`src/rtl/antilog.sv`:
```
// Iterative antilog: turns a 3.5 fixed-point log2 code into an unsigned integer ~2^x.
// One constant multiply per fraction bit (MSB first), then a single shift by the integer part.
module antilog #(
    parameter int unsigned DATA_WIDTH = 8,
    parameter int unsigned FRAC_W     = 5
) (
    input  logic                  clk_i,
    input  logic                  rstn_i,
    input  logic                  valid_i,
    output logic                  ready_o,
    input  logic [DATA_WIDTH-1:0] log_i,
    output logic                  valid_o,
    input  logic                  ready_i,
    output logic [DATA_WIDTH-1:0] number_o
);

    localparam int unsigned IntW = DATA_WIDTH - FRAC_W;

    localparam logic [1:0] StIdle  = 2'd0;
    localparam logic [1:0] StMul   = 2'd1;
    localparam logic [1:0] StScale = 2'd2;
    localparam logic [1:0] StHold  = 2'd3;

    logic [1:0]            state_q, state_d;
    logic [IntW-1:0]       e_q, e_d;
    logic [FRAC_W-1:0]     c_q, c_d;
    logic [5:0]            m_q, m_d;
    logic [2:0]            k_q, k_d;
    logic                  valid_q, valid_d;
    logic [DATA_WIDTH-1:0] number_q, number_d;
    logic [5:0]            k_const;

    // Q.5 roots of two, indexed by fraction bit: 2^(2^(k-5))
    always_comb begin
        k_const = 6'd33;
        case (k_q)
            3'd4:    k_const = 6'd45;
            3'd3:    k_const = 6'd38;
            3'd2:    k_const = 6'd35;
            default: k_const = 6'd33;
        endcase
    end

    always_comb begin
        state_d  = state_q;
        e_d      = e_q;
        c_d      = c_q;
        m_d      = m_q;
        k_d      = k_q;
        valid_d  = valid_q;
        number_d = number_q;
        case (state_q)
            StIdle: begin
                if (valid_i) begin
                    e_d     = log_i[DATA_WIDTH-1:FRAC_W];
                    c_d     = log_i[FRAC_W-1:0];
                    m_d     = 6'd32;
                    k_d     = 3'd4;
                    state_d = StMul;
                end
            end
            StMul: begin
                if (c_q[k_q]) begin
                    m_d = 6'(({6'b0, m_q} * {6'b0, k_const}) >> 5);
                end
                if (k_q == 3'd0) begin
                    state_d = StScale;
                end else begin
                    k_d = k_q - 3'd1;
                end
            end
            StScale: begin
                // m peaks at 59, so 59 << 7 still fits the 13-bit intermediate
                number_d = DATA_WIDTH'(({7'b0, m_q} << e_q) >> 5);
                valid_d  = 1'b1;
                state_d  = StHold;
            end
            StHold: begin
                if (ready_i) begin
                    valid_d = 1'b0;
                    state_d = StIdle;
                end
            end
            default: state_d = StIdle;
        endcase
    end

    always_ff @(posedge clk_i) begin
        if (!rstn_i) begin
            state_q  <= StIdle;
            e_q      <= '0;
            c_q      <= '0;
            m_q      <= '0;
            k_q      <= '0;
            valid_q  <= 1'b0;
            number_q <= '0;
        end else begin
            state_q  <= state_d;
            e_q      <= e_d;
            c_q      <= c_d;
            m_q      <= m_d;
            k_q      <= k_d;
            valid_q  <= valid_d;
            number_q <= number_d;
        end
    end

    assign ready_o  = rstn_i && (state_q == StIdle);
    assign valid_o  = valid_q;
    assign number_o = number_q;

endmodule

```
`config.mk`:
```
export PLATFORM = asap7
export DESIGN_NAME = antilog
export DESIGN_NICKNAME = d
export VERILOG_FILES = /design/src/rtl/antilog.sv
export SDC_FILE = /design/constraint.sdc
export NUM_CORES = 1
export LEC_CHECK = 0
export BUFFER_PORTS_ARGS = -buffer_cell BUFx2_ASAP7_75t_R
export CAP_MARGIN = 20
export CELL_PAD_IN_SITES_DETAIL_PLACEMENT = 1
export CELL_PAD_IN_SITES_GLOBAL_PLACEMENT = 1
export CORE_ASPECT_RATIO = 0.75
export CORE_MARGIN = 1
export CORE_UTILIZATION = 25
export CORNER = TC
export CTS_CLUSTER_DIAMETER = 8
export DETAILED_ROUTE_END_ITERATION = 6
export PLACE_DENSITY_LB_ADDON = 0.1
export SLEW_MARGIN = 10
export SYNTH_ARGS = -nofsm -noshare
export SYNTH_HDL_FRONTEND = slang
export SYNTH_SLANG_ARGS = --single-unit
```
`constraint.sdc`:
```
# times in ps, capacitances in fF
create_clock -name clk_i -period 1090 [get_ports clk_i]
set_input_delay 54.5 -clock clk_i [delete_from_list [all_inputs] [get_ports clk_i]]
set_output_delay 54.5 -clock clk_i [all_outputs]
set_load 2 [all_outputs]
```
`asap7_excerpts/config.mk`:
```
# From asap7/config.mk (excerpt)
# The design's config.mk overrides what is set with ?=.
export DONT_USE_CELLS          = *x1p*_ASAP7* *xp*_ASAP7*
export DONT_USE_CELLS          += SDF* ICG*
export MIN_ROUTING_LAYER       ?= M2
export MIN_CLK_ROUTING_LAYER   ?= M4
export MAX_ROUTING_LAYER       ?= M7
```
`asap7_excerpts/tech.lef`:
```
# From asap7/lef/asap7_tech_1x_201209.lef (excerpt)
LAYER M1
  TYPE ROUTING ;
  DIRECTION VERTICAL ;
  PITCH 0.036 ;
  WIDTH 0.018 ;
END M1
LAYER M2
  TYPE ROUTING ;
  DIRECTION HORIZONTAL ;
  WIDTH 0.018 ;
  PITCH 0.045 0.036 ;
END M2
LAYER M3
  TYPE ROUTING ;
  DIRECTION VERTICAL ;
  PITCH 0.036 ;
  WIDTH 0.018 ;
END M3
LAYER M4
  TYPE ROUTING ;
  DIRECTION HORIZONTAL ;
  PITCH 0.048 ;
  WIDTH 0.024 ;
END M4
LAYER M5
  TYPE ROUTING ;
  DIRECTION VERTICAL ;
  PITCH 0.048 ;
  WIDTH 0.024 ;
END M5
LAYER M6
  TYPE ROUTING ;
  DIRECTION HORIZONTAL ;
  PITCH 0.064 ;
  WIDTH 0.032 ;
END M6
LAYER M7
  TYPE ROUTING ;
  DIRECTION VERTICAL ;
  PITCH 0.064 ;
  WIDTH 0.032 ;
  TYPE ROUTING ;
  DIRECTION VERTICAL ;
END M7
# From asap7/lef/asap7sc7p5t_28_R_1x_220121a.lef (excerpt)
SITE asap7sc7p5t
  CLASS CORE ;
  SIZE 0.054 BY 0.270 ;
END asap7sc7p5t
```
`asap7_excerpts/setRC.tcl`:
```
# From asap7/setRC.tcl (excerpt)
# kohm/um and fF/um, for estimates until the routed wires are extracted.
set_layer_rc -layer M2 -resistance 4.62311E-02 -capacitance 1.84542E-01
set_layer_rc -layer M3 -resistance 3.63251E-02 -capacitance 1.53955E-01
set_layer_rc -layer M4 -resistance 2.03083E-02 -capacitance 1.89434E-01
set_layer_rc -layer M5 -resistance 1.93005E-02 -capacitance 1.71593E-01
set_layer_rc -layer M6 -resistance 1.18619E-02 -capacitance 1.76146E-01
set_layer_rc -layer M7 -resistance 1.25311E-02 -capacitance 1.47030E-01
set_wire_rc -signal -resistance 3.23151E-02 -capacitance 1.73323E-01
set_wire_rc -clock -resistance 5.13971E-02 -capacitance 1.44549E-01
```
`asap7_excerpts/cells.lib`:
```
/* Excerpt of the cell library that the flow read, with its values unchanged. Cells: for some kinds
   of gate, the type with the most total area after synthesis of the first run. It also covers part
   of the worst setup path after layout of the first run. Some of that path's arcs have their delay
   table, with only the index points near the path's slews and loads. Of an arc's conditions, only
   those that set its delay on the path are kept. The other tables are samples, cut to their first
   index points. All files have the units and conditions of the first. Everything else is left out.
   */
/* asap7/lib/NLDM/asap7sc7p5t_AO_RVT_TT_nldm_211120.lib.gz */
library (asap7sc7p5t_AO_RVT_TT_nldm_211120) {
  delay_model : table_lookup;
  capacitive_load_unit (1,ff);
  leakage_power_unit : "1pW";
  time_unit : "1ps";
  voltage_unit : "1V";
  input_threshold_pct_fall : 50;
  input_threshold_pct_rise : 50;
  nom_temperature : 25;
  nom_voltage : 0.7;
  output_threshold_pct_fall : 50;
  output_threshold_pct_rise : 50;
  slew_lower_threshold_pct_fall : 10;
  slew_lower_threshold_pct_rise : 10;
  slew_upper_threshold_pct_fall : 90;
  slew_upper_threshold_pct_rise : 90;
  operating_conditions (PVT_0P7V_25C) {
    process : 1;
    temperature : 25;
    voltage : 0.7;
  }
  lu_table_template (delay_template_7x7_x1) {
    variable_1 : input_net_transition;
    variable_2 : total_output_net_capacitance;
  }
  cell (AO21x1_ASAP7_75t_R) {
    area : 0.08748;
    pin (Y) {
      direction : output;
      function : "(A1 * A2) + (B)";
      max_capacitance : 46.08;
      timing () {
        related_pin : "B";
        timing_sense : positive_unate;
        timing_type : combinational;
        when : "(!A1 * A2)";
        cell_rise (delay_template_7x7_x1) {
          index_1 ("5, 10, 20, 40");
          index_2 ("0.72, 1.44, 2.88");
          values ( \
            "13.7514, 16.8361, 22.6744", \
            "15.5146, 18.6053, 24.4576", \
            "18.483, 21.5831, 27.4473", \
            "22.6296, 25.7789, 31.7062" \
          );
        }
      }
    }
    pin (A1) {
      direction : input;
      capacitance : 0.556025;
      rise_capacitance : 0.556025;
      fall_capacitance : 0.547479;
    }
    pin (A2) {
      direction : input;
      capacitance : 0.57002;
      rise_capacitance : 0.57002;
      fall_capacitance : 0.56961;
    }
    pin (B) {
      direction : input;
      capacitance : 0.570737;
      rise_capacitance : 0.56451;
      fall_capacitance : 0.570737;
    }
  }
}
/* asap7/lib/NLDM/asap7sc7p5t_INVBUF_RVT_TT_nldm_220122.lib.gz */
library (asap7sc7p5t_INVBUF_RVT_TT_nldm_211120) {
  lu_table_template (delay_template_7x7_x1) {
    variable_1 : input_net_transition;
    variable_2 : total_output_net_capacitance;
  }
  cell (INVx1_ASAP7_75t_R) {
    area : 0.04374;
    pin (Y) {
      direction : output;
      function : "!A";
      max_capacitance : 46.08;
      timing () {
        related_pin : "A";
        timing_sense : negative_unate;
        timing_type : combinational;
        cell_rise (delay_template_7x7_x1) {
          index_1 ("20, 40");
          index_2 ("2.88, 5.76, 11.52");
          values ( \
            "21.1646, 32.4575, 55.0418", \
            "28.2361, 39.9619, 62.513" \
          );
        }
      }
    }
    pin (A) {
      direction : input;
      capacitance : 0.619928;
      rise_capacitance : 0.619928;
      fall_capacitance : 0.619647;
    }
  }
}
/* asap7/lib/NLDM/asap7sc7p5t_OA_RVT_TT_nldm_211120.lib.gz */
library (asap7sc7p5t_OA_RVT_TT_nldm_211120) {
  lu_table_template (delay_template_7x7_x1) {
    variable_1 : input_net_transition;
    variable_2 : total_output_net_capacitance;
  }
  power_lut_template (power_template_7x7_x1) {
    variable_1 : input_transition_time;
    variable_2 : total_output_net_capacitance;
  }
  cell (OA211x2_ASAP7_75t_R) {
    area : 0.11664;
    leakage_power () {
      value : 158.446;
    }
    pin (Y) {
      direction : output;
      function : "(A1 * B * C) + (A2 * B * C)";
      max_capacitance : 92.16;
      timing () {
        related_pin : "A2";
        timing_sense : positive_unate;
        timing_type : combinational;
        cell_fall (delay_template_7x7_x1) {
          index_1 ("5, 10");
          index_2 ("1.44, 2.88");
          values ( \
            "31.5578, 35.5282", \
            "32.887, 36.8456" \
          );
        }
      }
      internal_power () {
        related_pin : "C";
        when : "(!A1 * A2 * B)";
        rise_power (power_template_7x7_x1) {
          index_1 ("5, 10");
          index_2 ("1.44, 2.88");
          values ( \
            "0.182451, 0.188444", \
            "0.18054, 0.186668" \
          );
        }
      }
    }
    pin (A1) {
      direction : input;
      capacitance : 0.488092;
      rise_capacitance : 0.483123;
      fall_capacitance : 0.488092;
    }
    pin (A2) {
      direction : input;
      capacitance : 0.516908;
      rise_capacitance : 0.516651;
      fall_capacitance : 0.516908;
    }
    pin (B) {
      direction : input;
      capacitance : 0.393812;
      rise_capacitance : 0.393812;
      fall_capacitance : 0.387549;
    }
    pin (C) {
      direction : input;
      capacitance : 0.404454;
      rise_capacitance : 0.404454;
      fall_capacitance : 0.395856;
    }
  }
}
/* asap7/lib/NLDM/asap7sc7p5t_SEQ_RVT_TT_nldm_220123.lib */
library (asap7sc7p5t_SEQ_RVT_TT_nldm_220123) {
  lu_table_template (delay_template_7x7) {
    variable_1 : input_net_transition;
    variable_2 : total_output_net_capacitance;
  }
  power_lut_template (passive_power_template_7x1) {
    variable_1 : input_transition_time;
  }
  cell (DFFHQNx1_ASAP7_75t_R) {
    area : 0.2916;
    leakage_power () {
      value : 229.737;
    }
    pin (QN) {
      direction : output;
      function : "IQN";
      max_capacitance : 46.08;
      timing () {
        related_pin : "CLK";
        timing_sense : non_unate;
        timing_type : rising_edge;
        cell_rise (delay_template_7x7) {
          index_1 ("20, 40");
          index_2 ("5.76, 11.52, 23.04, 46.08");
          values ( \
            "77.9935, 101.628, 147.28, 238.056", \
            "83.3979, 107.046, 152.682, 243.462" \
          );
        }
      }
    }
    pin (CLK) {
      direction : input;
      capacitance : 0.474736;
      rise_capacitance : 0.474467;
      fall_capacitance : 0.474736;
      internal_power () {
        when : "(!D * !QN)";
        fall_power (passive_power_template_7x1) {
          index_1 ("5, 10");
          values ( \
            "0.573837, 0.570405" \
          );
        }
      }
    }
    pin (D) {
      direction : input;
      capacitance : 0.558822;
      rise_capacitance : 0.558822;
      fall_capacitance : 0.555706;
    }
    ff (IQN,IQNN) {
      clocked_on : "CLK";
      next_state : "!D";
    }
  }
}
/* asap7/lib/NLDM/asap7sc7p5t_SIMPLE_RVT_TT_nldm_211120.lib.gz */
library (asap7sc7p5t_SIMPLE_RVT_TT_nldm_211120) {
  lu_table_template (delay_template_7x7_x1) {
    variable_1 : input_net_transition;
    variable_2 : total_output_net_capacitance;
  }
  cell (AND3x1_ASAP7_75t_R) {
    area : 0.08748;
    pin (Y) {
      direction : output;
      function : "(A * B * C)";
      max_capacitance : 46.08;
      timing () {
        related_pin : "C";
        timing_sense : positive_unate;
        timing_type : combinational;
        cell_rise (delay_template_7x7_x1) {
          index_1 ("5, 10, 20");
          index_2 ("0.72, 1.44");
          values ( \
            "23.3016, 27.0503", \
            "24.2844, 28.0267", \
            "26.0358, 29.7683" \
          );
        }
      }
    }
    pin (A) {
      direction : input;
      capacitance : 0.589755;
      rise_capacitance : 0.589102;
      fall_capacitance : 0.589755;
    }
    pin (B) {
      direction : input;
      capacitance : 0.553015;
      rise_capacitance : 0.553015;
      fall_capacitance : 0.541101;
    }
    pin (C) {
      direction : input;
      capacitance : 0.55229;
      rise_capacitance : 0.55229;
      fall_capacitance : 0.539277;
    }
  }
  cell (FAx1_ASAP7_75t_R) {
    area : 0.20412;
    pin (CON) {
      direction : output;
      function : "(!A * !B) + (!A * !CI) + (!B * !CI)";
      max_capacitance : 46.08;
      timing () {
        related_pin : "B";
        timing_sense : negative_unate;
        timing_type : combinational;
        when : "(!A * CI)";
        cell_rise (delay_template_7x7_x1) {
          index_1 ("10, 20, 40");
          index_2 ("2.88, 5.76");
          values ( \
            "39.2851, 61.7625", \
            "42.4856, 65.0766", \
            "48.8179, 71.462" \
          );
        }
      }
    }
    pin (SN) {
      direction : output;
      function : "(A * B * !CI) + (A * !B * CI) + (!A * B * CI) + (!A * !B * !CI)";
      max_capacitance : 46.08;
    }
    pin (A) {
      direction : input;
      capacitance : 1.82696;
      rise_capacitance : 1.82329;
      fall_capacitance : 1.82696;
    }
    pin (B) {
      direction : input;
      capacitance : 1.99671;
      rise_capacitance : 1.99586;
      fall_capacitance : 1.99671;
    }
    pin (CI) {
      direction : input;
      capacitance : 1.49446;
      rise_capacitance : 1.4923;
      fall_capacitance : 1.49446;
    }
  }
  cell (NAND2x1_ASAP7_75t_R) {
    area : 0.08748;
    leakage_power () {
      value : 91.2355;
    }
    pin (Y) {
      direction : output;
      function : "(!A) + (!B)";
      max_capacitance : 46.08;
    }
    pin (A) {
      direction : input;
      capacitance : 0.990183;
      rise_capacitance : 0.990183;
      fall_capacitance : 0.953971;
    }
    pin (B) {
      direction : input;
      capacitance : 0.990331;
      rise_capacitance : 0.988843;
      fall_capacitance : 0.990331;
    }
  }
  cell (NOR2x1_ASAP7_75t_R) {
    area : 0.08748;
    pin (Y) {
      direction : output;
      function : "(!A * !B)";
      max_capacitance : 46.08;
      timing () {
        related_pin : "B";
        timing_sense : negative_unate;
        timing_type : combinational;
        cell_fall (delay_template_7x7_x1) {
          index_1 ("20, 40");
          index_2 ("1.44, 2.88, 5.76");
          values ( \
            "14.8341, 19.867, 29.299", \
            "19.5744, 26.2043, 36.3938" \
          );
        }
      }
    }
    pin (A) {
      direction : input;
      capacitance : 1.00136;
      rise_capacitance : 0.963743;
      fall_capacitance : 1.00136;
    }
    pin (B) {
      direction : input;
      capacitance : 1.01718;
      rise_capacitance : 1.01718;
      fall_capacitance : 1.01471;
    }
  }
  cell (XNOR2x2_ASAP7_75t_R) {
    area : 0.16038;
    leakage_power () {
      value : 236.537;
    }
    pin (Y) {
      direction : output;
      function : "(A * B) + (!A * !B)";
      max_capacitance : 92.16;
    }
    pin (A) {
      direction : input;
      capacitance : 0.972655;
      rise_capacitance : 0.968393;
      fall_capacitance : 0.972655;
    }
    pin (B) {
      direction : input;
      capacitance : 0.940348;
      rise_capacitance : 0.940348;
      fall_capacitance : 0.83577;
    }
  }
}
```
### Use of the excerpt's cells after synthesis of the first run

Cells by type
* DFFHQNx1: count 28, area 8.165 um^2
* OA211x2: count 25, area 2.916 um^2
* XNOR2x2: count 13, area 2.085 um^2
* NAND2x1: count 21, area 1.837 um^2
* INVx1: count 40, area 1.750 um^2
* AND3x1: count 19, area 1.662 um^2
* FAx1: count 8, area 1.633 um^2
* AO21x1: count 12, area 1.050 um^2
* NOR2x1: count 11, area 0.962 um^2
* other types (27): count 128, area 13.326 um^2
* total: count 305, area 35.386 um^2

### Cell delays on the worst setup path of the routed design of the first run

Loads are pin plus wire capacitance. Wire resistance can move a delay away from a plain table lookup.

* path kind: flip-flop to flip-flop
* launch clock arrival: 56.9 ps

Arcs
* DFFHQNx1: timing arc CLK->QN, edges rise->rise, wire delay to the input 0.0 ps, slew at the input 32.8 ps, fanout 19, output load 15.26 fF, cell delay 119.2 ps, arrival at the output 176.1 ps
* INVx2: timing arc A->Y, edges rise->fall, wire delay to the input 0.7 ps, slew at the input 147.3 ps, fanout 8, output load 6.06 fF, cell delay 42.5 ps, arrival at the output 219.3 ps
* NAND2x1: timing arc A->Y, edges fall->rise, wire delay to the input 0.3 ps, slew at the input 51.3 ps, fanout 4, output load 4.05 fF, cell delay 40.4 ps, arrival at the output 260.0 ps
* OA21x2: timing arc B->Y, edges rise->rise, wire delay to the input 0.2 ps, slew at the input 49.8 ps, fanout 4, output load 3.55 fF, cell delay 35.9 ps, arrival at the output 296.1 ps
* NOR2x1: timing arc B->Y, edges rise->fall, wire delay to the input 0.3 ps, slew at the input 23.1 ps, fanout 1, output load 1.52 fF, cell delay 15.8 ps, arrival at the output 312.3 ps
* FAx1: timing arc CI->SN, edges fall->rise, wire delay to the input 0.1 ps, slew at the input 40.2 ps, fanout 2, output load 1.72 fF, cell delay 62.8 ps, arrival at the output 375.2 ps
* XNOR2x2: timing arc A->Y, edges rise->fall, wire delay to the input 0.1 ps, slew at the input 62.3 ps, fanout 1, output load 2.05 fF, cell delay 48.3 ps, arrival at the output 423.6 ps
* FAx1: timing arc B->CON, edges fall->rise, wire delay to the input 0.1 ps, slew at the input 14.9 ps, fanout 4, output load 4.31 fF, cell delay 51.8 ps, arrival at the output 475.6 ps
* FAx1: timing arc CON->SN, edges rise->fall, wire delay to the input 0.0 ps, slew at the input 94.2 ps, fanout 1, output load 0.67 fF, cell delay 24.6 ps, arrival at the output 500.1 ps
* INVx1: timing arc A->Y, edges fall->rise, wire delay to the input 0.1 ps, slew at the input 31.0 ps, fanout 3, output load 3.22 fF, cell delay 26.2 ps, arrival at the output 526.4 ps
* FAx1: timing arc B->CON, edges rise->fall, wire delay to the input 0.4 ps, slew at the input 35.2 ps, fanout 2, output load 2.26 fF, cell delay 34.3 ps, arrival at the output 561.2 ps
* MAJx2: timing arc B->Y, edges fall->fall, wire delay to the input 0.1 ps, slew at the input 43.2 ps, fanout 1, output load 1.27 fF, cell delay 39.5 ps, arrival at the output 600.9 ps
* MAJx2: timing arc C->Y, edges fall->fall, wire delay to the input 0.2 ps, slew at the input 15.2 ps, fanout 3, output load 3.47 fF, cell delay 34.9 ps, arrival at the output 636.0 ps
* AOI21x1: timing arc A2->Y, edges fall->rise, wire delay to the input 0.3 ps, slew at the input 22.6 ps, fanout 1, output load 0.64 fF, cell delay 14.2 ps, arrival at the output 650.4 ps
* AO21x1: timing arc B->Y, edges rise->rise, wire delay to the input 0.0 ps, slew at the input 16.3 ps, fanout 1, output load 0.62 fF, cell delay 16.9 ps, arrival at the output 667.4 ps
* AND3x1: timing arc C->Y, edges rise->rise, wire delay to the input 0.0 ps, slew at the input 10.7 ps, fanout 1, output load 1.05 fF, cell delay 26.1 ps, arrival at the output 693.5 ps
* XNOR2x2: timing arc A->Y, edges rise->fall, wire delay to the input 0.1 ps, slew at the input 15.7 ps, fanout 1, output load 0.58 fF, cell delay 35.0 ps, arrival at the output 728.6 ps
* OA211x2: timing arc A2->Y, edges fall->fall, wire delay to the input 0.0 ps, slew at the input 9.0 ps, fanout 1, output load 0.86 fF, cell delay 31.0 ps, arrival at the output 759.7 ps

* arrival time: 759.8 ps
* data required time: 1148.2 ps
* setup slack: 388.4 ps

==> impl_metrics.csv, run 1 <==
group,metric,value,unit
logic_synthesis,ys_seq_area_frac,0.2307,
cts,cts_tree,"done",
cts,cts_buffers,3,
cts,cts_root_buffer,"BUFx4",
power,swShare,0.3850,
power,p_leak,0.03540,uW
finish,final_core_util,0.2772,
detailed_routing,drt_iter0_drc,81,
worst_setup_path,worstPathRequired,1148,ps
floorplanning,io_pins,22,
placed_design,placed_area,37.46,um^2
power,clockPowerShare,0.164,
worst_setup_path,cpMostUsedCell,"FAx1",
worst_setup_path,r2r_end,"m_q[5]",
detailed_routing,drc_errors,0,
worst_setup_path,worst-endpoint-arrival,760,ps
timing,min_period_over_period,0.6437,
timing,clock_skew,3.650,ps
worst_setup_path,ff2ff_path_depth,16,
detailed_routing,routed-wl-m3,359,um
logic_synthesis,ys_seq_elements,28,
placed_design,io_buffers,21,
logic_synthesis,synth_area_leaders,"DFFHQNx1 (23%), OA211x2 (8.2%), XNOR2x2 (5.9%)",
worst_setup_path,critPathCaptureType,"flop",
logic_synthesis,synth_common_cells,"INVx1 (40), DFFHQNx1 (28), OA211x2 (25), NAND2x1 (21), OR3x1 (21)",
power,intPower,61.63,uW
cts,path_clk_slew,33,ps
worst_setup_path,cp-start-kind,"flop",
worst_setup_path,startpoint,"k_q[2]",
global_route,grt_max_degree,32,
detailed_routing,antenna_left,0,
logic_synthesis,yosys_most_used_dff,"DFFHQNx1",
cts,clock_latency,59,ps
cts,hold_buffers,0,
timing,rsz0062_at_grt,"false",
floorplanning,die_height,12.30,um
power,ir_drop,0.5709,mV
detailed_routing,route.m4.wl,45,um
global_route,grt_overflow,0,
cts,post_cts_resize_count,0,
logic_synthesis,ys_async_sr_fraction,0,
worst_setup_path,slowest_stage,"DFFHQNx1",
cts,cts_setup_buffers,0,
timing,min_period,701.6,ps
logic_synthesis,yosys_warnings,1,
cts,clock_sinks,28,
detailed_routing,wl_per_cell,2.208,um
worst_setup_path,slowest_delay,119,ps
finish,final_area,37.84,um^2
detailed_routing,firstDrtPassIters,4,
status,status,"completed",
placed_design,globalplace.congestion,0.5375,
detailed_routing,vias,2604,
floorplanning,num_rows,37,
finish,finalNetCount,331,
floorplanning,start_util,0.2593,
logic_synthesis,postSynthCellCount,305,
cts,clock_path_buffers,2,
timing,max_slew_margin,0.5395,
floorplanning,die_area,193.6,um^2
timing,hold_violations,0,
logic_synthesis,ys_types,36,
logic_synthesis,synth.most_common_cell,"INVx1",
logic_synthesis,synth_top_area_cell,"DFFHQNx1",
timing,setup_viol,0,
worst_setup_path,crit_end,"m_q[5]",
cts,htree_levels,1,
placed_design,post-place-cells,380,
worst_setup_path,crit_fanout,19,
power,switching_power,38.61,uW
flow_run,drv_cap,0,
timing,fmax,1.425,GHz
logic_synthesis,netlist_area,35.39,um^2
timing,tightestPinTransition,147.4,ps
power,combPwrFrac,0.398,
power,seq_power_share,0.437,
floorplanning,core-area,136.5,um^2
power,powerDensity,2650,mW/mm^2
logic_synthesis,syn_area_per_cell,0.1160,um^2
finish,n_antenna_cell,0,
global_route,grt.total_usage,0.05501,
worst_hold_path,holdCritPathClass,"input pin to flop",
detailed_routing,wl_m2,432,um
global_route,grt_pass1_wl,1341,um
logic_synthesis,yosysTopAreaCellShare,0.2307,
detailed_routing,drt-vias-per-instance,6.781,
global_route,grt_pass1_vias,2510,
finish,area_growth,6.921,%
finish,finalNonFillerCells,384,
worst_setup_path,rr_startpoint,"k_q[2]",
placed_design,place_hpwl,633.8,um
logic_synthesis,syn-num-nets,325,
worst_setup_path,worstSetupPathType,"flop to flop",
timing,setup_tns,0,ps
timing,maxSlewViolCount,0,
worst_setup_path,cp_cell_sequence,"INVx2 -> NAND2x1 -> OA21x2 -> NOR2x1 -> FAx1 -> XNOR2x2 -> FAx1 -> INVx1 -> FAx1 -> MAJx2 -> MAJx2 -> AOI21x1 -> AO21x1 -> AND3x1 -> XNOR2x2 -> OA211x2",
detailed_routing,highest_layer,"M5",
finish,drive_gt1_frac,0.3903,
worst_setup_path,regToRegSetupSlack,388,ps
floorplanning,die_x,15.74,um
detailed_routing,drt_wl_total,848,um
timing,timing.hold.ws,22.08,ps
==> layer usage <==
| layer | vias to the layer above | global-route usage |
|---|---|---|
| M2 | 1471 | 0.1507 |
| M5 | 0 | 0.006457 |
| M3 | 98 | 0.09483 |
| M6 | 0 | 0 |
| M7 | - | 0 |
| M1 | 1025 | - |
| M4 | 10 | 0.01638 |
==> cells in the final DEF, fill, tap and decap left out, drive strengths merged, types with 10 or more instances in the layout <==
cell	count
AND2	14
NOR2	11
NAND2	21
BUF	24
OA211	25
OR3	22
AO21	12
OR2	10
INV	43
XNOR2	14
DFFHQN	28
OA21	17
AND3	19
==> state kept, by name (all words and copies together) (netlist names) <==
signal    flops
number_o      8
m_q           6
c_q           5
e_q           3
k_q           3
state_q       2
valid_o       1
==> power groups by stage <==
stage	registers, uW	logic (uW)	clock network (uW)
6_report	43.9	39.9	16.5
5_1_grt	44.5	42.5	18.0
4_1_cts	44.0	40.4	17.2
3_5_place_dp	45.4	40.2	0
3_3_place_gp	45.5	40.3	0
2_1_floorplan	39.9	40.3	0
==> through the flow <==
step	total power, uW	setup slack, ps
6_report	100.3	388.4
5_1_grt	105.0	348.6
4_1_cts	101.6	383.9
3_5_place_dp	85.64	386.6
3_3_place_gp	85.80	398.9
2_1_floorplan	80.17	474.3
==> worst min-delay path by stage <==
stage           startpoint     endpoint  slack [ps]  depth (start not counted)
2_1_floorplan  number_o[1]  number_o[1]          66                          2
3_3_place_gp   number_o[6]  number_o[6]          68                          2
3_5_place_dp   number_o[6]  number_o[6]          68                          2
4_1_cts           log_i[0]       c_q[0]          21                          2
5_1_grt           log_i[1]       c_q[1]          19                          2
6_report          log_i[0]       c_q[0]          22                          2
==> cell families after synthesis <==
kind of cell | count (synthesis) | synth area share
buf+inv | 62 | 0.09848
flops | 28 | 0.2307
xor+xnor | 18 | 0.08199
simple gates | 108 | 0.2744
compound gates | 76 | 0.2493
fa+ha+maj | 13 | 0.06510
==> worst max-delay path: cells and delay by family (launching register included) <==
family | cells | cell delay, ps
xor gates and xnor gates | 2 | 83
adders and majority gates | 5 | 248
DFF | 1 | 119
and+or+nand+nor | 3 | 82
AOI/OAI and AO/OA | 4 | 98
buffers and inverters | 2 | 69
==> area by class of cell <==
type / count / area, um^2
tap: 74 / 2.158
sequential: 28 / 8.165
multi-input combinational: 215 / 23.74
fill: 755 / 98.65
timing repair buffer: 21 / 1.531
clock inverter: 1 / 0.07290
clock buffer: 3 / 0.3062
inverter: 42 / 1.866
(Power assumes the default switching activity.)
==> inputs of run 2 (changes only) <==
Settings changed: ABC_AREA set to 1.
Clock period 1090 ps to 700 ps, I/O delays scaled along.
==> run 2 against run 1 <==
Net effect:
- non-clock buffer count up 7
- die area up 1.5%
- power up 56%
- combinational power up 72%
- cell area up 4.2%
- area after synthesis up 1.8%
- flip-flop and latch count unchanged
- via count down 0.84%
- core utilization up 0.075 points
- largest cell class unchanged
==> impl_metrics.csv, run 2 <==
group,metric,value,unit
status,status,"completed",
power,finalPower,156.4,uW
logic_synthesis,syn-num-nets,339,
cts,clock_path_buffers,2,
logic_synthesis,yosysTopAreaCellShare,0.2267,
worst_setup_path,worst-endpoint-arrival,654,ps
worst_setup_path,crit_fanout,10,
timing,rsz0062_at_grt,"false",
power,seq_power_share,0.418,
cts,path_clk_slew,30,ps
timing,min_period_over_period,0.8649,
timing,min_period,605.4,ps
floorplanning,die_x,15.86,um
placed_design,io_buffers,21,
power,switching_power,61.48,uW
logic_synthesis,ys_types,33,
logic_synthesis,synth_area_leaders,"DFFHQNx1 (23%), OA21x2 (7.7%), AO21x1 (7.5%)",
global_route,grt_overflow,0,
floorplanning,die_height,12.39,um
cts,hold_buffers,7,
global_route,grt_pass1_wl,1276,um
worst_setup_path,worstSetupPathType,"flop to flop",
finish,multi_input_area,23.87,um^2
logic_synthesis,yosys_warnings,1,
timing,layout_setup_ws,94.59,ps
power,intPower,94.86,uW
timing,setup_tns,0,ps
cts,clock_latency,56,ps
power,ir_drop,0.9412,mV
placed_design,globalplace.congestion,0.5422,
timing,hold_violations,0,
finish,final_common_cell,"INVx1",
logic_synthesis,synth-adder-area-share,0.04899,
logic_synthesis,synth_comb_area_leader,"compound AO/OA/AOI/OAI gates",
logic_synthesis,ys_async_sr_fraction,0,
detailed_routing,drt_iter0_drc,48,
detailed_routing,drc_errors,0,
timing,maxSlewViolCount,0,
timing,setup_viol,0,
finish,drive_gt1_frac,0.3187,
detailed_routing,wl_per_cell,1.873,um
timing,timing.hold.ws,6.645,ps
power,clockPowerShare,0.143,
cts,htree_levels,1,
floorplanning,io_pins,22,
floorplanning,core-area,141.8,um^2
finish,area_growth,9.472,%
cts,post_cts_resize_count,0,
floorplanning,num_rows,38,
detailed_routing,firstDrtPassIters,2,
placed_design,place_hpwl,648.1,um
power,powerDensity,3966,mW/mm^2
global_route,grt_pass1_vias,2565,
finish,largest_reg_flops,8,
timing,clock_skew,3.381,ps
finish,mostFrequentLayoutCells,"INVx1 (56), NOR2x1 (31), AO21x1 (31)",
logic_synthesis,synth_compound_area_frac,0.2988,
logic_synthesis,syn_area_per_cell,0.1129,um^2
logic_synthesis,synthSimpleGateAreaFrac,0.2656,
finish,finalNetCount,364,
cts,cts_tree,"done",
timing,tightestPinTransition,128.1,ps
cts,clock_sinks,28,
global_route,grt_max_degree,26,
floorplanning,die_area,196.5,um^2
detailed_routing,vias,2582,
detailed_routing,antenna_left,0,
worst_setup_path,cp-start-kind,"flop",
finish,n_antenna_cell,0,
cts,cts_buffers,3,
global_route,grt.total_usage,0.05103,
finish,fill_cells,812,
power,swShare,0.3931,
logic_synthesis,yosys_most_used_dff,"DFFHQNx1",
logic_synthesis,synth_xor_area_frac,0.04939,
worst_hold_path,holdCritPathClass,"input pin to flop",
logic_synthesis,synth_common_cells,"INVx1 (56), AO21x1 (31), NOR2x1 (31), DFFHQNx1 (28), OA21x2 (27)",
logic_synthesis,synth_top_area_cell,"DFFHQNx1",
logic_synthesis,ys_seq_area_frac,0.2267,
logic_synthesis,synth.most_common_cell,"INVx1",
detailed_routing,drt-vias-per-instance,6.177,
floorplanning,start_util,0.2539,
logic_synthesis,postSynthCellCount,319,
finish,register_area,8.165,um^2
worst_setup_path,worstPathRequired,748,ps
timing,max_slew_margin,0.5997,
power,p_leak,0.03551,uW
power,combPwrFrac,0.439,
detailed_routing,drt_wl_total,783,um
worst_setup_path,critPathCaptureType,"flop",
timing,fmax,1.652,GHz
placed_design,dp_slack,91.46,ps
finish,final_core_util,0.2780,
cts,cts_setup_buffers,0,
logic_synthesis,netlist_area,36.01,um^2
cts,cts_root_buffer,"BUFx4",
logic_synthesis,ys_seq_elements,28,
flow_run,drv_cap,0,
[run 2: changes by cell type after synthesis, sizes merged, moves of 7 or more]
cell / previous run / this run
OA211: 25 / 6
INV: 42 / 61
NOR2: 11 / 33
OA21: 17 / 27
XNOR2: 14 / 2
BUF: 20 / 8
AOI21: 6 / 18
AND3: 19 / 12
AO21: 12 / 32
OR3: 22 / 6
OR2: 10 / 1
OAI21: 7 / 16
[run 2: path summary, 6_finish.rpt]
path / cells after the start / endpoint / from / slack [ps]
worst max register to register: 15 / m_q[3] / k_q[0] / 95
worst min-delay path: 2 / c_q[3] / log_i[3] / 7
worst min register to register: 2 / number_o[4] / number_o[4] / 68
worst max-delay path: 15 / m_q[3] / k_q[0] / 95
[run 2: power by group through the flow]
stage / Clock [uW] / Combinational (uW) / Sequential (uW)
global placement: 0 / 68.7 / 67.7
finish: 22.4 / 68.6 / 65.4
detailed placement: 0 / 68.5 / 67.6
floorplan: 0 / 66.8 / 62.9
global route: 25.2 / 72.8 / 66.0
CTS: 24.0 / 69.3 / 65.5
[run 2: kinds of logic (layout without fill, tap and decap cells)]
group | count (synthesis) | in the layout
AOI/OAI and AO/OA | 103 | 103
and+or+nand+nor | 99 | 99
buffers and inverters | 69 | 92
DFF | 28 | 28
adders and majority gates | 9 | 9
xor gates and xnor gates | 11 | 11
[run 2: through the flow]
stage,area [um^2],std cells
floorplan,36.01,319
CTS,39.42,418
detailed placement,38.61,408
global route,39.42,418
finish,39.42,418
global placement,38.61,408
[run 2: final cells by class]
type                            instances  area share
Inverter                               61     0.07175
Timing Repair Buffer                   28     0.05178
Clock buffer                            3    0.007766
Multi-Input combinational cell        222      0.6054
Tap cell                               76     0.05621
Sequential cell                        28      0.2071
[run 2: routing by layer]
| metal | vias to the layer above | wire, um | GRT usage |
|---|---|---|---|
| M1 | 1053 | - | - |
| M2 | 1454 | 407 | 0.1376 |
| M3 | 58 | 332 | 0.09147 |
| M4 | 17 | 30 | 0.01358 |
| M5 | 0 | 11 | 0.006652 |
| M6 | 0 | 0 | 0 |
| M7 | - | 0 | 0 |
[run 2: worst max-delay path, stage by stage, from the launching register on]
cell and delay (ps):
DFFHQNx1 104, NAND2x2 44, NOR2x2 27, NAND2x1 33, NOR2x1 21, INVx1 21, NAND2x1 16, FAx1 65
FAx1 76, XOR2x2 48, AND2x2 23, AO221x1 34, NAND2x1 20, AND3x1 26, AO21x1 16, AND2x2 19
==> inputs of run 3 (changes only) <==
Clock period 700 ps to 688 ps, I/O delays scaled along.
==> run 3 against run 2 <==
Net effect:
- power grew 1.9%
- sequential share of layout area is the same
- cell area is the same
- largest cell class unchanged
==> impl_metrics.csv, run 3 (synthesis results as in run 2) <==
group,metric,value,unit
status,status,"completed",
global_route,grt_overflow,0,
timing,min_period,604.4,ps
detailed_routing,antenna_left,0,
finish,final_core_util,0.2780,
floorplanning,num_rows,38,
detailed_routing,firstDrtPassIters,4,
cts,cts_buffers,3,
global_route,grt_pass1_vias,2582,
cts,cts_tree,"done",
floorplanning,die_height,12.39,um
worst_setup_path,cp_cell_sequence,"NAND2x2 -> NOR2x2 -> NAND2x1 -> NOR2x1 -> INVx1 -> NAND2x1 -> FAx1 -> FAx1 -> XOR2x2 -> AND2x2 -> AO221x1 -> NAND2x1 -> AND3x1 -> AO21x1 -> AND2x2",
detailed_routing,wl_per_cell,1.897,um
timing,maxSlewViolCount,0,
placed_design,io_buffers,21,
finish,final_common_cell,"INVx1",
cts,clock_sinks,28,
detailed_routing,drc_errors,0,
power,powerDensity,4043,mW/mm^2
global_route,grt_max_degree,26,
worst_setup_path,worstPathRequired,736,ps
finish,fill_cells,810,
timing,rsz0062_at_grt,"false",
finish,largest_reg_flops,8,
placed_design,place_hpwl,648,um
finish,area_growth,9.472,%
timing,timing.hold.ws,5.239,ps
timing,max_slew_margin,0.5998,
worst_hold_path,holdCritPathClass,"input pin to flop",
timing,min_period_over_period,0.8784,
detailed_routing,drt_wl_total,793,um
finish,mostFrequentLayoutCells,"INVx1 (56), NOR2x1 (31), AO21x1 (31)",
worst_setup_path,worstSetupPathType,"flop to flop",
worst_setup_path,cpMostUsedCell,"NAND2x1",
finish,drive_gt1_frac,0.3187,
placed_design,globalplace.congestion,0.5423,
worst_setup_path,critPathCaptureType,"flop",
timing,tightestPinTransition,128.1,ps
global_route,grt.total_usage,0.05171,
finish,n_antenna_cell,0,
worst_setup_path,regToRegSetupSlack,84,ps
floorplanning,die_x,15.86,um
timing,setup_tns,0,ps
finish,final_area,39.42,um^2
floorplanning,core-area,141.8,um^2
cts,path_clk_slew,30,ps
cts,post_cts_resize_count,0,
worst_setup_path,slowest_stage,"DFFHQNx1",
floorplanning,io_pins,22,
detailed_routing,drt_iter0_drc,46,
cts,clock_latency,56,ps
finish,finalNetCount,364,
worst_setup_path,worst-endpoint-arrival,653,ps
worst_setup_path,crit_fanout,10,
worst_setup_path,slowest_delay,104,ps
power,finalPower,159.4,uW
floorplanning,die_area,196.5,um^2
detailed_routing,vias,2586,
timing,hold_violations,0,
cts,cts_root_buffer,"BUFx4",
cts,clock_path_buffers,2,
power,ir_drop,1.177,mV
flow_run,drv_cap,0,
floorplanning,start_util,0.2539,
timing,clock_skew,3.074,ps
worst_setup_path,cp-start-kind,"flop",
detailed_routing,drt-vias-per-instance,6.187,
timing,setup_viol,0,
placed_design,placed_area,38.61,um^2
global_route,grt_pass1_wl,1287,um
power,p_leak,0.03551,uW
cts,htree_levels,1,
timing,fmax,1.655,GHz
[run 3: cell counts in the layout (fill, tap and decap cells not counted)]
Identical to the previous run, type by type.
[run 3: per-layer routing]
layer	wire length, um	GRT usage	up-vias
M1	-	-	1053
M2	406	0.1355	1447
M3	336	0.09574	69
M4	36	0.01358	17
M5	13	0.007296	0
M6	0	0	0
M7	0	0	-
[run 3: repair_timing]
item / 4_1_cts / 5_1_grt
hold endpoints to repair: 7 / 0
hold buffers: 7 / 0
setup buffers: 0 / 0
[run 3: layout make-up]
class / instances / area (um^2) / area share
well taps: 76 / 2.216 / 0.05621
inverters: 61 / 2.829 / 0.07175
multi-input cells: 222 / 23.87 / 0.6054
clock buffers: 3 / 0.3062 / 0.007766
repair buffers: 28 / 2.041 / 0.05178
flip-flops and latches: 28 / 8.165 / 0.2071
[run 3: path summary, 6_finish.rpt]
path | from | endpoint | cells after the start
hold / removal | ready_i | state_q[1] | 3
hold reg to reg | number_o[4] | number_o[4] | 2
setup / recovery | k_q[0] | m_q[3] | 15
setup reg to reg | k_q[0] | m_q[3] | 15
[run 3: worst max-delay path: cells and delay by family (launching register included)]
family                   cells  cell delay (ps)
AND/OR/NAND/NOR              9              229
adder cells (fa/ha/maj)      2              141
flip-flops                   1              104
AO/OA/AOI/OAI                2               49
XOR/XNOR                     1               48
buffers and inverters        1               22
[run 3: metrics by stage]
step	instances	worst slack, ps
2_1_floorplan	319	168.4
3_3_place_gp	408	88.54
3_5_place_dp	408	77.90
4_1_cts	418	78.92
5_1_grt	418	48.81
6_report	418	83.64
[run 3: where the power goes]
group / internal [uW] / leakage (uW) / switching, uW
Combinational: 31.1 / 0.0289 / 38.5
Clock: 8.06 / 0.000358 / 15.1
Sequential: 57.4 / 0.00624 / 9.16
